### src/rtl/philv_fetch_unit_pkg.sv
// Shared fetch-stage definitions for the Philosophy-V core: widths, reset PC,
// PC increment and the fetch FSM state encoding.
package philv_fetch_unit_pkg;

    localparam int          INSTR_WIDTH      = 32;
    localparam logic [31:0] RESET_PC_DEFAULT = 32'h0000_0000;
    localparam int          PC_INC           = 4;
    localparam int          QUEUE_DEPTH      = 2;

    typedef enum logic [1:0] {
        ST_BOOT  = 2'd0,
        ST_RUN   = 2'd1,
        ST_FAULT = 2'd2
    } fetch_state_e;

    function automatic logic is_word_aligned(input logic [1:0] low_bits);
        return low_bits == 2'b00;
    endfunction

endpackage

### src/rtl/philv_fetch_queue.sv
// Two-entry instruction FIFO of {pc, instr}. The head entry is presented
// directly from storage, so all outputs are registered.
module philv_fetch_queue
    import philv_fetch_unit_pkg::*;
#(
    parameter int W = INSTR_WIDTH
) (
    input  logic         clk,
    input  logic         rstb,
    input  logic         push,
    input  logic [W-1:0] push_pc,
    input  logic [W-1:0] push_instr,
    input  logic         pop,
    input  logic         flush,
    output logic [1:0]   count,
    output logic         head_valid,
    output logic [W-1:0] head_pc,
    output logic [W-1:0] head_instr
);

    logic [W-1:0] pc_q    [QUEUE_DEPTH];
    logic [W-1:0] pc_d    [QUEUE_DEPTH];
    logic [W-1:0] instr_q [QUEUE_DEPTH];
    logic [W-1:0] instr_d [QUEUE_DEPTH];
    // Depth is two, so a single toggling bit addresses each slot.
    logic         rd_ptr_q, rd_ptr_d;
    logic         wr_ptr_q, wr_ptr_d;
    logic [1:0]   count_q, count_d;
    logic         pop_ok;
    logic         push_ok;

    // NOTE: every signal written here gets a value before any branch, so no latch is inferred.
    always_comb begin
        pc_d     = pc_q;
        instr_d  = instr_q;
        rd_ptr_d = rd_ptr_q;
        wr_ptr_d = wr_ptr_q;
        count_d  = count_q;
        pop_ok   = pop && (count_q != 2'd0);
        push_ok  = push && ((count_q != 2'(QUEUE_DEPTH)) || pop_ok);

        if (flush) begin
            rd_ptr_d = 1'b0;
            wr_ptr_d = 1'b0;
            count_d  = 2'd0;
        end else begin
            if (push_ok) begin
                pc_d[wr_ptr_q]    = push_pc;
                instr_d[wr_ptr_q] = push_instr;
                wr_ptr_d          = ~wr_ptr_q;
            end
            if (pop_ok) begin
                rd_ptr_d = ~rd_ptr_q;
            end
            count_d = count_q + {1'b0, push_ok} - {1'b0, pop_ok};
        end
    end

    // NOTE: storage is reset too, because the head slot is visible as instr/instr_pc and must read 0 out of reset.
    always_ff @(posedge clk or negedge rstb) begin
        if (!rstb) begin
            for (int i = 0; i < QUEUE_DEPTH; i++) begin
                pc_q[i]    <= '0;
                instr_q[i] <= '0;
            end
            rd_ptr_q <= 1'b0;
            wr_ptr_q <= 1'b0;
            count_q  <= 2'd0;
        end else begin
            // NOTE: state updates use non-blocking assignments so every flop samples pre-edge values.
            pc_q     <= pc_d;
            instr_q  <= instr_d;
            rd_ptr_q <= rd_ptr_d;
            wr_ptr_q <= wr_ptr_d;
            count_q  <= count_d;
        end
    end

    assign count      = count_q;
    assign head_valid = (count_q != 2'd0);
    assign head_pc    = pc_q[rd_ptr_q];
    assign head_instr = instr_q[rd_ptr_q];

endmodule

### src/rtl/philv_fetch_unit.sv
// Instruction fetch stage: owns the PC, issues word reads to the instruction
// port and hands {instr, pc} to decode through a valid/ready handshake.
module philv_fetch_unit
    import philv_fetch_unit_pkg::*;
#(
    parameter int                   BUS_WIDTH = INSTR_WIDTH,
    parameter logic [BUS_WIDTH-1:0] RESET_PC  = BUS_WIDTH'(RESET_PC_DEFAULT)
) (
    input  logic                 clk,
    input  logic                 rstb,
    output logic                 mem_req,
    output logic [BUS_WIDTH-1:0] mem_addr,
    input  logic [BUS_WIDTH-1:0] mem_rdata,
    input  logic                 redirect_valid,
    input  logic [BUS_WIDTH-1:0] redirect_pc,
    output logic                 instr_valid,
    input  logic                 instr_ready,
    output logic [BUS_WIDTH-1:0] instr,
    output logic [BUS_WIDTH-1:0] instr_pc,
    output logic                 fetch_fault
);

    localparam logic [BUS_WIDTH-1:0] PC_STEP = BUS_WIDTH'(PC_INC);

    fetch_state_e         state_q, state_d;
    logic [BUS_WIDTH-1:0] pc_q, pc_d;
    logic                 inflight_q, inflight_d;
    logic [BUS_WIDTH-1:0] req_pc_q, req_pc_d;

    logic                 redirect_ok;
    logic                 redirect_bad;
    logic                 flush;
    logic                 pop;
    logic                 push;
    logic                 room;
    logic [1:0]           q_count;
    logic [2:0]           occupancy;

    assign redirect_ok  = redirect_valid && is_word_aligned(redirect_pc[1:0]);
    assign redirect_bad = redirect_valid && !is_word_aligned(redirect_pc[1:0]);
    assign pop          = instr_valid && instr_ready;

    // Queued entries plus the response landing this cycle; a same-cycle pop frees one slot.
    assign occupancy = {1'b0, q_count} + {2'b00, inflight_q};
    assign room      = occupancy < (3'd2 + {2'b00, pop});

    always_comb begin
        state_d    = state_q;
        pc_d       = pc_q;
        req_pc_d   = req_pc_q;
        mem_req    = 1'b0;
        push       = 1'b0;
        flush      = 1'b0;

        case (state_q)
            ST_BOOT: begin
                state_d = ST_RUN;
            end
            ST_RUN: begin
                if (redirect_valid) begin
                    flush = 1'b1;
                    if (redirect_bad) begin
                        state_d = ST_FAULT;
                    end else begin
                        pc_d = redirect_pc;
                    end
                end else begin
                    push    = inflight_q;
                    mem_req = room;
                    if (room) begin
                        pc_d     = pc_q + PC_STEP;
                        req_pc_d = pc_q;
                    end
                end
            end
            ST_FAULT: begin
                // Only an aligned redirect leaves FAULT; anything else keeps fetch parked.
                if (redirect_valid) begin
                    flush = 1'b1;
                end
                if (redirect_ok) begin
                    state_d = ST_RUN;
                    pc_d    = redirect_pc;
                end
            end
            default: begin
                state_d = ST_BOOT;
            end
        endcase

        inflight_d = mem_req;
    end

    always_ff @(posedge clk or negedge rstb) begin
        if (!rstb) begin
            state_q    <= ST_BOOT;
            pc_q       <= RESET_PC;
            inflight_q <= 1'b0;
            req_pc_q   <= '0;
        end else begin
            state_q    <= state_d;
            pc_q       <= pc_d;
            inflight_q <= inflight_d;
            req_pc_q   <= req_pc_d;
        end
    end

    philv_fetch_queue #(
        .W (BUS_WIDTH)
    ) u_queue (
        .clk        (clk),
        .rstb       (rstb),
        .push       (push),
        .push_pc    (req_pc_q),
        .push_instr (mem_rdata),
        .pop        (pop),
        .flush      (flush),
        .count      (q_count),
        .head_valid (instr_valid),
        .head_pc    (instr_pc),
        .head_instr (instr)
    );

    assign mem_addr    = pc_q;
    assign fetch_fault = (state_q == ST_FAULT);

endmodule

### config.mk
export PLATFORM = asap7
export DESIGN_NAME = philv_fetch_unit
export DESIGN_NICKNAME = d
export VERILOG_FILES = /design/src/rtl/philv_fetch_unit_pkg.sv /design/src/rtl/philv_fetch_queue.sv /design/src/rtl/philv_fetch_unit.sv
export SDC_FILE = /design/constraint.sdc
export NUM_CORES = 1
export LEC_CHECK = 0
export BUFFER_PORTS_ARGS = -buffer_cell BUFx2_ASAP7_75t_R
export CORE_UTILIZATION = 35
export CORNER = TC
export DETAILED_ROUTE_END_ITERATION = 6
export GPL_ROUTABILITY_DRIVEN = 0
export PLACE_DENSITY_LB_ADDON = 0.2
export SLEW_MARGIN = 10
export SYNTH_ARGS = -nofsm -noshare
export SYNTH_HDL_FRONTEND = slang
export SYNTH_SLANG_ARGS = --single-unit
### constraint.sdc
# times in ps, capacitances in fF
create_clock -name clk -period 510 [get_ports clk]
set_input_delay 51 -clock clk [delete_from_list [all_inputs] [get_ports clk]]
set_output_delay 51 -clock clk [all_outputs]
set_load 10 [all_outputs]
==> results.py, run 1 <==
metrics = {
    "run_status": {
        "status": "complete, no violations",
    },
    "critical_path": {
        "rrSetupSlack_ps": 131,
        "slowest_stage": "DFFASRHQNx1",
        "critPathMaxStageDelay_ps": 86,
        "crit_path_start_kind": "flip-flop",
        "critPathRequiredTime_ps": 459,
        "worstReg2RegEnd": "mem_addr[24]$_DFFE_PN0P_",
        "cp-startpoint": "u_queue.count[0]$_DFF_PN0_",
        "critPathKind": "reg2out",
        "cp_cell_sequence": "AO21x1 > OA211x2 > NAND2x2 > INVx1 > BUFx2",
        "endpoint_kind": "output pin",
        "worst-path-max-fanout": 13,
        "worstPathArrival_ps": 363,
        "ff2ff_path_depth": 6,
        "reg2reg_from": "u_queue.count[0]$_DFF_PN0_",
    },
    "power_and_ir_drop": {
        "leakagePower_nw": 131,
        "ir_drop_uv": 7550,
        "power-per-cell-area_nw_per_um2": 15900,
    },
    "synth": {
        "netlist_area_sq_um": 150,
        "ys_ff_latch": 199,
        "syn_area_per_cell_sq_um": 0.146,
        "ys_types": 28,
        "synthCells": 1024,
        "ys_warn_count": 1,
        "seq_area_frac_synth_pct": 50.4,
    },
    "cells_and_area": {
        "final_cells": 1630,
        "multi_input_area_sq_um": 63.9,
        "drive_above_1_share_pct": 38.2,
        "nets": 1533,
        "design_area_sq_um": 185,
        "n_fill_cell": 2178,
        "mostFrequentLayoutCells": "BUFx2, DFFASRHQNx1, TIEHIx1",
        "antennaDiodeCount": 0,
        "syn_to_final_growth_pct": 23.8,
        "layout.area.seq_sq_um": 75.4,
        "final_common_cell": "BUFx2",
    },
    "die": {
        "ios": 167,
        "dieArea_sq_um": 514,
        "die_y_um": 22.7,
        "initial_core_util_pct": 35.4,
        "die_w_um": 22.7,
        "core_area_sq_um": 423,
        "rows": 76,
    },
    "routing": {
        "routed-via-count": 10900,
        "drt-vias-per-instance": 6.67,
        "finalWirelength_um": 3410,
        "dr.pass1.iters": 4,
        "ant_nets": 0,
        "wl_per_cell_um": 2.09,
        "drtIter0Drc": 227,
        "remaining_drc_errors": 0,
    },
    "clock_network": {
        "root_buffer": "BUFx4",
        "clockBufferDepth": 2,
        "postCtsSetupBuffers": 0,
        "cts_tree": "done",
        "ctsHtreeMaxLevel": 4,
        "clk_latency_ps": 89,
        "cts_sinks": 199,
        "numCtsBuffers": 17,
        "cts.clk_slew.worst_paths_ps": 19,
    },
    "global_routing": {
        "gr-total-overflow": 0,
        "grt_max_degree": 100,
        "grt.total_usage_pct": 8.15,
        "grt_pass1_wl_um": 5340,
        "grt_pass1_vias": 9991,
    },
    "timing": {
        "min_period_over_period_pct": 81.3,
        "worstMarginPinSlew_ps": 260,
        "hold_viol": 0,
        "hold_slack_ps": 7.34,
        "rsz0062_at_grt": "no",
        "slew_viol_final": 0,
        "fmaxAchievable_mhz": 2410,
        "relSlewSlack_pct": 18.9,
        "finalSetupTns_ps": 0,
        "clock_skew_ps": 6.41,
        "setup_viol": 0,
        "min_period_ps": 414,
    },
    "min_path": {
        "min_from": "redirect_pc[30]",
        "hold_depth": 4,
        "hold_end": "mem_addr[30]$_DFFE_PN0P_",
        "worstHoldPathType": "in2reg",
    },
    "placement": {
        "dpl_cell_area_sq_um": 171,
        "dp.cells": 1481,
        "portBuffers": 166,
        "place_hpwl_um": 2270,
    },
    "run": {
        "drv_cap": 0,
    },
}
==> where the power goes <==
part | internal (mW) | leakage (nW) | switching [mW]
Clock | 0.194 | 7.91 | 0.179
Sequential | 0.741 | 35.0 | 0.178
Combinational | 0.575 | 88.0 | 1.07
Total | 1.51 | 131 | 1.43
==> layer usage <==
layer / track usage, % / part of all wire [%] / wire length (um) / vias to the layer above
M5: 2.40 / 3.3 / 113 / 0
M2: 19.8 / 41 / 1410 / 6141
M6: 0 / 0 / 0 / 0
M3: 15.7 / 48 / 1620 / 531
M7: 0 / 0 / 0 / -
M1: - / - / - / 4084
M4: 2.13 / 7.7 / 264 / 109
==> kinds of logic after synthesis <==
kind of cell / count (synthesis) / share of synthesized area [%]
AOI/OAI and AO/OA: 336 / 24.3
and+or+nand+nor: 308 / 18.4
DFF: 199 / 50.4
buffers and inverters: 180 / 6.83
other: 1 / 0.0292
==> final cells by class <==
type | instances | area share, %
multi-input cells | 644 | 34.5
tie cells | 199 | 4.70
clock buffers | 23 | 2.45
flip-flops and latches | 199 | 40.7
repair buffers | 297 | 12.0
inverters | 107 | 2.53
clock inverters | 9 | 0.740
well taps | 152 | 2.39
==> worst max-delay path, delay by kind of cell (launching register included) <==
family / cells / cell delay, ps
simple gates: 1 / 30
compound gates: 2 / 81
buf+inv: 2 / 75
flops: 1 / 86
==> flip-flops by register name (all words and copies together) (netlist names) <==
register,cells
u_queue.instr_q,64
u_queue.pc_q,64
mem_addr,32
req_pc_q,32
state_q,2
u_queue.count,2
inflight_q,1
u_queue.rd_ptr_q,1
u_queue.wr_ptr_q,1
==> what timing repair did <==
item | CTS | global route
hold endpoints to repair | 147 | 8
hold buffers | 113 | 4
resized for setup | 0 | 0
==> cell usage after synthesis, drive strengths merged <==
library cell,number,share of area [%]
AND2,72,4.2
AND3,8,0.47
AND4,2,0.14
AO21,76,4.4
AO22,18,1.6
AO221,3,0.29
AOI21,37,2.9
AOI22,26,2.5
BUF,73,3.7
DFFASRHQN,199,50
INV,107,3.1
NAND2,132,7.8
NOR2,32,1.9
NOR3,1,0.11
OA21,143,9.8
OA211,5,0.39
OA22,3,0.29
OAI21,17,1.3
OAI22,8,0.78
OR2,11,0.64
OR3,24,1.4
OR4,18,1.2
OR5,8,0.62
TIEHI,1,0.029
==> worst max-delay path by stage <==
stage / slack [ps] / depth (start not counted) / to
final: 96 / 5 / mem_req
after global routing: 76 / 5 / mem_req
after CTS: 87 / 5 / mem_req
after detailed placement: 144 / 6 / mem_addr[5]$_DFFE_PN0P_
after global placement: 146 / 6 / mem_addr[5]$_DFFE_PN0P_
after floorplan: 207 / 6 / mem_addr[26]$_DFFE_PN0P_
==> metrics by stage <==
stage	utilization (%)	total power, mW	setup slack [ps]
final	43.8	2.94	95.5
after global routing	43.8	3.04	75.6
after CTS	43.7	2.96	86.9
after detailed placement	40.4	2.57	144
after global placement	40.4	2.57	146
after floorplan	-	2.28	207
Note: power is estimated with default switching activity, not from simulation.
==> inputs of run 2 (changes only) <==
- clock period: 510 -> 415 ps (I/O delays scaled with it)
==> run 2 against run 1 <==
Wire length up 0.35%. Cell count grew 1.4%. First-iteration DRC count is 7.5% lower. Global-route usage hardly changed. Critical path type unchanged. Largest power group unchanged.
==> results.py, run 2 (synthesis results as in run 1) <==
metrics = {
    "routing": {
        "drtIter0Drc": 210,
        "routed-via-count": 11000,
        "remaining_drc_errors": 0,
        "dr.pass1.iters": 3,
        "finalWirelength_um": 3420,
        "drt-vias-per-instance": 6.66,
        "ant_nets": 0,
        "wl_per_cell_um": 2.07,
    },
    "die": {
        "die_w_um": 22.7,
        "die_y_um": 22.7,
        "rows": 76,
        "initial_core_util_pct": 35.4,
        "dieArea_sq_um": 514,
        "core_area_sq_um": 423,
        "ios": 167,
    },
    "clock_network": {
        "cts_sinks": 199,
        "numCtsBuffers": 17,
        "cts.clk_slew.worst_paths_ps": 20,
        "root_buffer": "BUFx4",
        "ctsHtreeMaxLevel": 4,
        "cts_tree": "done",
        "clk_latency_ps": 89,
        "clockBufferDepth": 2,
    },
    "power_and_ir_drop": {
        "ir_drop_uv": 10600,
        "leakagePower_nw": 133,
        "power-per-cell-area_nw_per_um2": 19200,
    },
    "cells_and_area": {
        "mostFrequentLayoutCells": "BUFx2, DFFASRHQNx1, TIEHIx1",
        "syn_to_final_growth_pct": 24.8,
        "antennaDiodeCount": 0,
        "drive_above_1_share_pct": 39.2,
        "nets": 1557,
        "design_area_sq_um": 187,
        "final_common_cell": "BUFx2",
        "reg_top3": "u_queue.instr_q x64, u_queue.pc_q x64",
    },
    "timing": {
        "hold_viol": 0,
        "fmaxAchievable_mhz": 2520,
        "min_period_over_period_pct": 95.5,
        "worstMarginPinSlew_ps": 238,
        "slew_viol_final": 0,
        "relSlewSlack_pct": 25.5,
        "min_period_ps": 396,
        "clock_skew_ps": 6.24,
        "hold_slack_ps": 2.07,
        "setup_viol": 0,
        "rsz0062_at_grt": "yes",
        "fin_ws_ps": 18.6,
    },
    "critical_path": {
        "crit_path_start_kind": "flip-flop",
        "cp-startpoint": "u_queue.count[0]$_DFF_PN0_",
        "worstPathArrival_ps": 355,
        "worstReg2RegEnd": "mem_addr[25]$_DFFE_PN0P_",
        "reg2reg_from": "mem_addr[7]$_DFFE_PN0P_",
        "critPathRequiredTime_ps": 374,
        "critPathMaxStageDelay_ps": 72,
        "worst-path-max-fanout": 15,
        "endpoint_kind": "output pin",
        "rrSetupSlack_ps": 70,
        "slowest_stage": "DFFASRHQNx1",
        "cp_cell_sequence": "AO21x1 > OA211x2 > NAND2x2 > INVx1 > BUFx2",
        "critPathKind": "reg2out",
        "ff2ff_path_depth": 5,
        "endpoint": "mem_req",
    },
    "placement": {
        "portBuffers": 166,
        "dpl_cell_area_sq_um": 172,
        "pre_cts_slack_ps": 78.0,
        "place_hpwl_um": 2290,
    },
    "global_routing": {
        "gr-total-overflow": 0,
        "grt.total_usage_pct": 8.15,
        "grt_pass1_wl_um": 5320,
        "grt_pass1_vias": 10100,
        "grt_max_degree": 107,
    },
    "run_status": {
        "status": "complete, no violations",
    },
    "run": {
        "drv_cap": 0,
    },
    "min_path": {
        "worstHoldPathType": "in2async",
    },
}
run 2: worst min path at each step:
stage / start / to / slack, ps
floorplan: rstb / inflight_q$_DFF_PN0_ / 20
global placement: u_queue.pc_q[37]$_DFFE_PN0P_ / u_queue.pc_q[37]$_DFFE_PN0P_ / 58
detailed placement: u_queue.pc_q[37]$_DFFE_PN0P_ / u_queue.pc_q[37]$_DFFE_PN0P_ / 59
CTS: mem_rdata[21] / u_queue.instr_q[21]$_DFFE_PN0P_ / 0.1
global route: mem_rdata[31] / u_queue.instr_q[31]$_DFFE_PN0P_ / 0.01
finish: rstb / u_queue.instr_q[14]$_DFFE_PN0P_ / 2
run 2: per-layer routing:
metal	wire, um	GRT usage, %	up-vias
M2	1400	19.8	6225
M6	0	0	0
M4	270	2.06	103
M5	110	2.25	0
M7	0	0	-
M1	-	-	4131
M3	1630	15.9	548
run 2: worst max-delay path, delay by kind of cell, from the launching register on:
kind,cells,cell delay (ps)
buf+inv,2,75
simple gates,1,40
compound gates,2,75
flops,1,72
run 2: report_power, final:
group	total, mW	internal, mW	switching, mW
sequential	1.13	0.911	0.218
clock	0.425	0.213	0.213
combinational	2.04	0.714	1.32
run 2: repair_timing:
item | 4_1_cts | 5_1_grt
setup endpoints to repair | 1 | 15
setup buffers | 1 | 1
gates resized for setup | 0 | 1
pin swaps | 0 | 0
gates cloned | 0 | 0
hold buffers | 121 | 7
hold endpoints to repair | 175 | 7
run 2: stage by stage:
| stage | power [mW] | utilization [%] | cells | setup TNS, ps |
|---|---|---|---|---|
| final | 3.59 | 44.1 | 1653 | 0 |
| after global routing | 3.71 | 44.1 | 1653 | -1.15 |
| after CTS | 3.61 | 44.0 | 1645 | 0 |
| after detailed placement | 3.17 | 40.7 | 1492 | 0 |
| after global placement | 3.16 | 40.7 | 1492 | 0 |
| after floorplan | 2.81 | - | 1222 | 0 |
run 2: cell type report:
type / count / area [sq um]
timing repair buffer: 321 / 24.5
tie: 199 / 8.70
tap: 152 / 4.43
fill: 2179 / 237
sequential: 199 / 75.4
inverter: 107 / 4.68
clock buffer: 23 / 4.14
clock inverter: 8 / 0.991
multi-input combinational: 644 / 63.9
==> inputs of run 3 (changes only) <==
- CELL_PAD_IN_SITES_DETAIL_PLACEMENT: unset -> 0
- CELL_PAD_IN_SITES_GLOBAL_PLACEMENT: unset -> 1
==> run 3 against run 2 <==
Fmax is 1.2% higher. Critical path depth is 1 higher. Clock skew is 1.6 ps higher. Sequential power hardly changed. Worst setup slack better by 4.6 ps. Design area is 1.2% higher. Power is 0.69% higher. Non-clock buffer count is 27 higher. Die area stayed put. Critical endpoint unchanged. Largest power group unchanged.
==> results.py, run 3 (synthesis results as in run 1) <==
metrics = {
    "run_status": {
        "status": "complete, no violations",
    },
    "global_routing": {
        "grt_pass1_wl_um": 5430,
        "m3_usage_pct": 16.3,
        "gr-usage-m2_pct": 19.7,
        "grt_most_used_layer": "M2",
        "use_m4_pct": 2.38,
        "grt_max_degree": 95,
        "gr-total-overflow": 0,
        "grt.total_usage_pct": 8.35,
        "grt_pass1_vias": 10300,
    },
    "cells_and_area": {
        "final_common_cell": "BUFx2",
        "final_cells": 1680,
        "multi_input_area_sq_um": 63.9,
        "syn_to_final_growth_pct": 26.3,
        "drive_above_1_share_pct": 40.3,
        "n_fill_cell": 2305,
        "layout.area.seq_sq_um": 75.4,
        "reg_top3": "u_queue.instr_q x64, u_queue.pc_q x64",
        "antennaDiodeCount": 0,
        "nets": 1584,
        "mostFrequentLayoutCells": "BUFx2, DFFASRHQNx1, TIEHIx1",
    },
    "die": {
        "rows": 76,
        "initial_core_util_pct": 35.4,
        "dieArea_sq_um": 514,
        "die_w_um": 22.7,
        "ios": 167,
        "core_area_sq_um": 423,
        "die_y_um": 22.7,
    },
    "timing": {
        "hold_viol": 0,
        "relSlewSlack_pct": 27.6,
        "min_period_ps": 392,
        "min_period_over_period_pct": 94.4,
        "clock_skew_ps": 7.89,
        "rsz0062_at_grt": "no",
        "setup_viol": 0,
        "finalSetupTns_ps": 0,
        "fmaxAchievable_mhz": 2550,
        "fin_ws_ps": 23.3,
        "worstMarginPinSlew_ps": 232,
        "hold_slack_ps": 3.69,
        "slew_viol_final": 0,
    },
    "critical_path": {
        "cp_top_family": "buffers and inverters",
        "cp.depth": 6,
        "reg2reg_from": "mem_addr[7]$_DFFE_PN0P_",
        "worstPathArrival_ps": 350,
        "cp_num_buf_inv": 3,
        "worst-path-max-fanout": 57,
        "cp_cell_sequence": "AO21x1 > OA211x2 > NAND2x2 > BUFx10 > INVx2 > BUFx3",
        "rrSetupSlack_ps": 66,
        "ff2ff_path_depth": 5,
        "critPathMaxStageDelay_ps": 72,
        "worstReg2RegEnd": "mem_addr[25]$_DFFE_PN0P_",
        "slowest_stage": "DFFASRHQNx1",
        "crit_path_start_kind": "flip-flop",
        "critPathKind": "reg2out",
        "endpoint_kind": "output pin",
        "critPathRequiredTime_ps": 374,
    },
    "run": {
        "drv_cap": 0,
    },
    "power_and_ir_drop": {
        "p_seq_share_pct": 31.4,
        "p_sw_share_pct": 48.5,
        "internal_power_mw": 1.86,
        "power-per-cell-area_nw_per_um2": 19100,
        "power_mw": 3.62,
        "ir_drop_uv": 9260,
        "clkPwrFrac_pct": 12.0,
        "switchingPower_mw": 1.75,
        "leakagePower_nw": 137,
        "comb_power_share_pct": 56.6,
    },
    "clock_network": {
        "cts_tree": "done",
        "root_buffer": "BUFx4",
        "cts.clk_slew.worst_paths_ps": 20,
        "numCtsBuffers": 17,
        "ctsHtreeMaxLevel": 4,
        "cts_sinks": 199,
        "clk_latency_ps": 91,
        "clockBufferDepth": 2,
    },
    "routing": {
        "finalWirelength_um": 3480,
        "drt-vias-per-instance": 6.64,
        "routed-via-count": 11200,
        "m4_wirelength_um": 264,
        "dr.pass1.iters": 4,
        "wl_m2_um": 1420,
        "ant_nets": 0,
        "drtIter0Drc": 237,
        "dr_wl_m3_um": 1680,
        "remaining_drc_errors": 0,
        "wl_per_cell_um": 2.07,
    },
    "placement": {
        "pre_cts_slack_ps": 64.6,
        "dp.cells": 1493,
        "place_hpwl_um": 2350,
        "portBuffers": 166,
    },
    "min_path": {
        "worstHoldPathType": "in2async",
    },
}
run 3: cell count changes in the layout (fill, tap and decap cells not counted), sizes merged:
cell,delta
BUF,+27
CKINVDC,-1
INV,+1
run 3: worst min-delay path: cells and delay by family:
kind                   cells  cell delay [ps]
buffers and inverters      3               71
run 3: area by class of cell:
type	count	share of cell area [%]
multi-input combinational	644	33.8
tap	152	2.35
clock inverter	8	0.401
clock buffer	23	2.28
timing repair buffer	348	14.1
sequential	199	39.9
inverter	107	2.48
tie	199	4.61
run 3: per-layer routing:
metal,share of wire [%],up-vias
M7,0,-
M6,0,0
M5,3.2,0
M4,7.6,115
M3,48,532
M2,41,6328
M1,-,4185
run 3: stage by stage:
stage / util, % / instance area (sq um)
5_1_grt: 44.6 / 189
3_3_place_gp: 40.7 / 172
4_1_cts: 44.1 / 187
3_5_place_dp: 40.7 / 172
6_report: 44.6 / 189
2_1_floorplan: - / 158
run 3: power by group through the flow:
stage | sequential, mW | clock [mW] | combinational [mW]
after floorplan | 1.11 | 0 | 1.70
after global placement | 1.15 | 0 | 2.03
after detailed placement | 1.15 | 0 | 2.03
after CTS | 1.14 | 0.445 | 2.06
after global routing | 1.15 | 0.462 | 2.13
final | 1.14 | 0.435 | 2.04
run 3: how the worst max path moves through the flow:
stage                                    start                        to  slack (ps)
finish              u_queue.count[1]$_DFF_PN0_                   mem_req          23
global route        u_queue.count[1]$_DFF_PN0_                   mem_req           4
CTS                 u_queue.count[0]$_DFF_PN0_                   mem_req         0.5
detailed placement  u_queue.count[0]$_DFF_PN0_                   mem_req          65
global placement    u_queue.count[0]$_DFF_PN0_                   mem_req          65
floorplan              mem_addr[4]$_DFFE_PN0P_  mem_addr[26]$_DFFE_PN0P_         112
run 3: what timing repair did:
item / 4_1_cts / 5_1_grt
gates resized for setup: 3 / 1
setup buffers: 3 / 0
hold endpoints to repair: 184 / 47
endpoints found under the setup margin: 1 / 1
hold buffers: 123 / 30
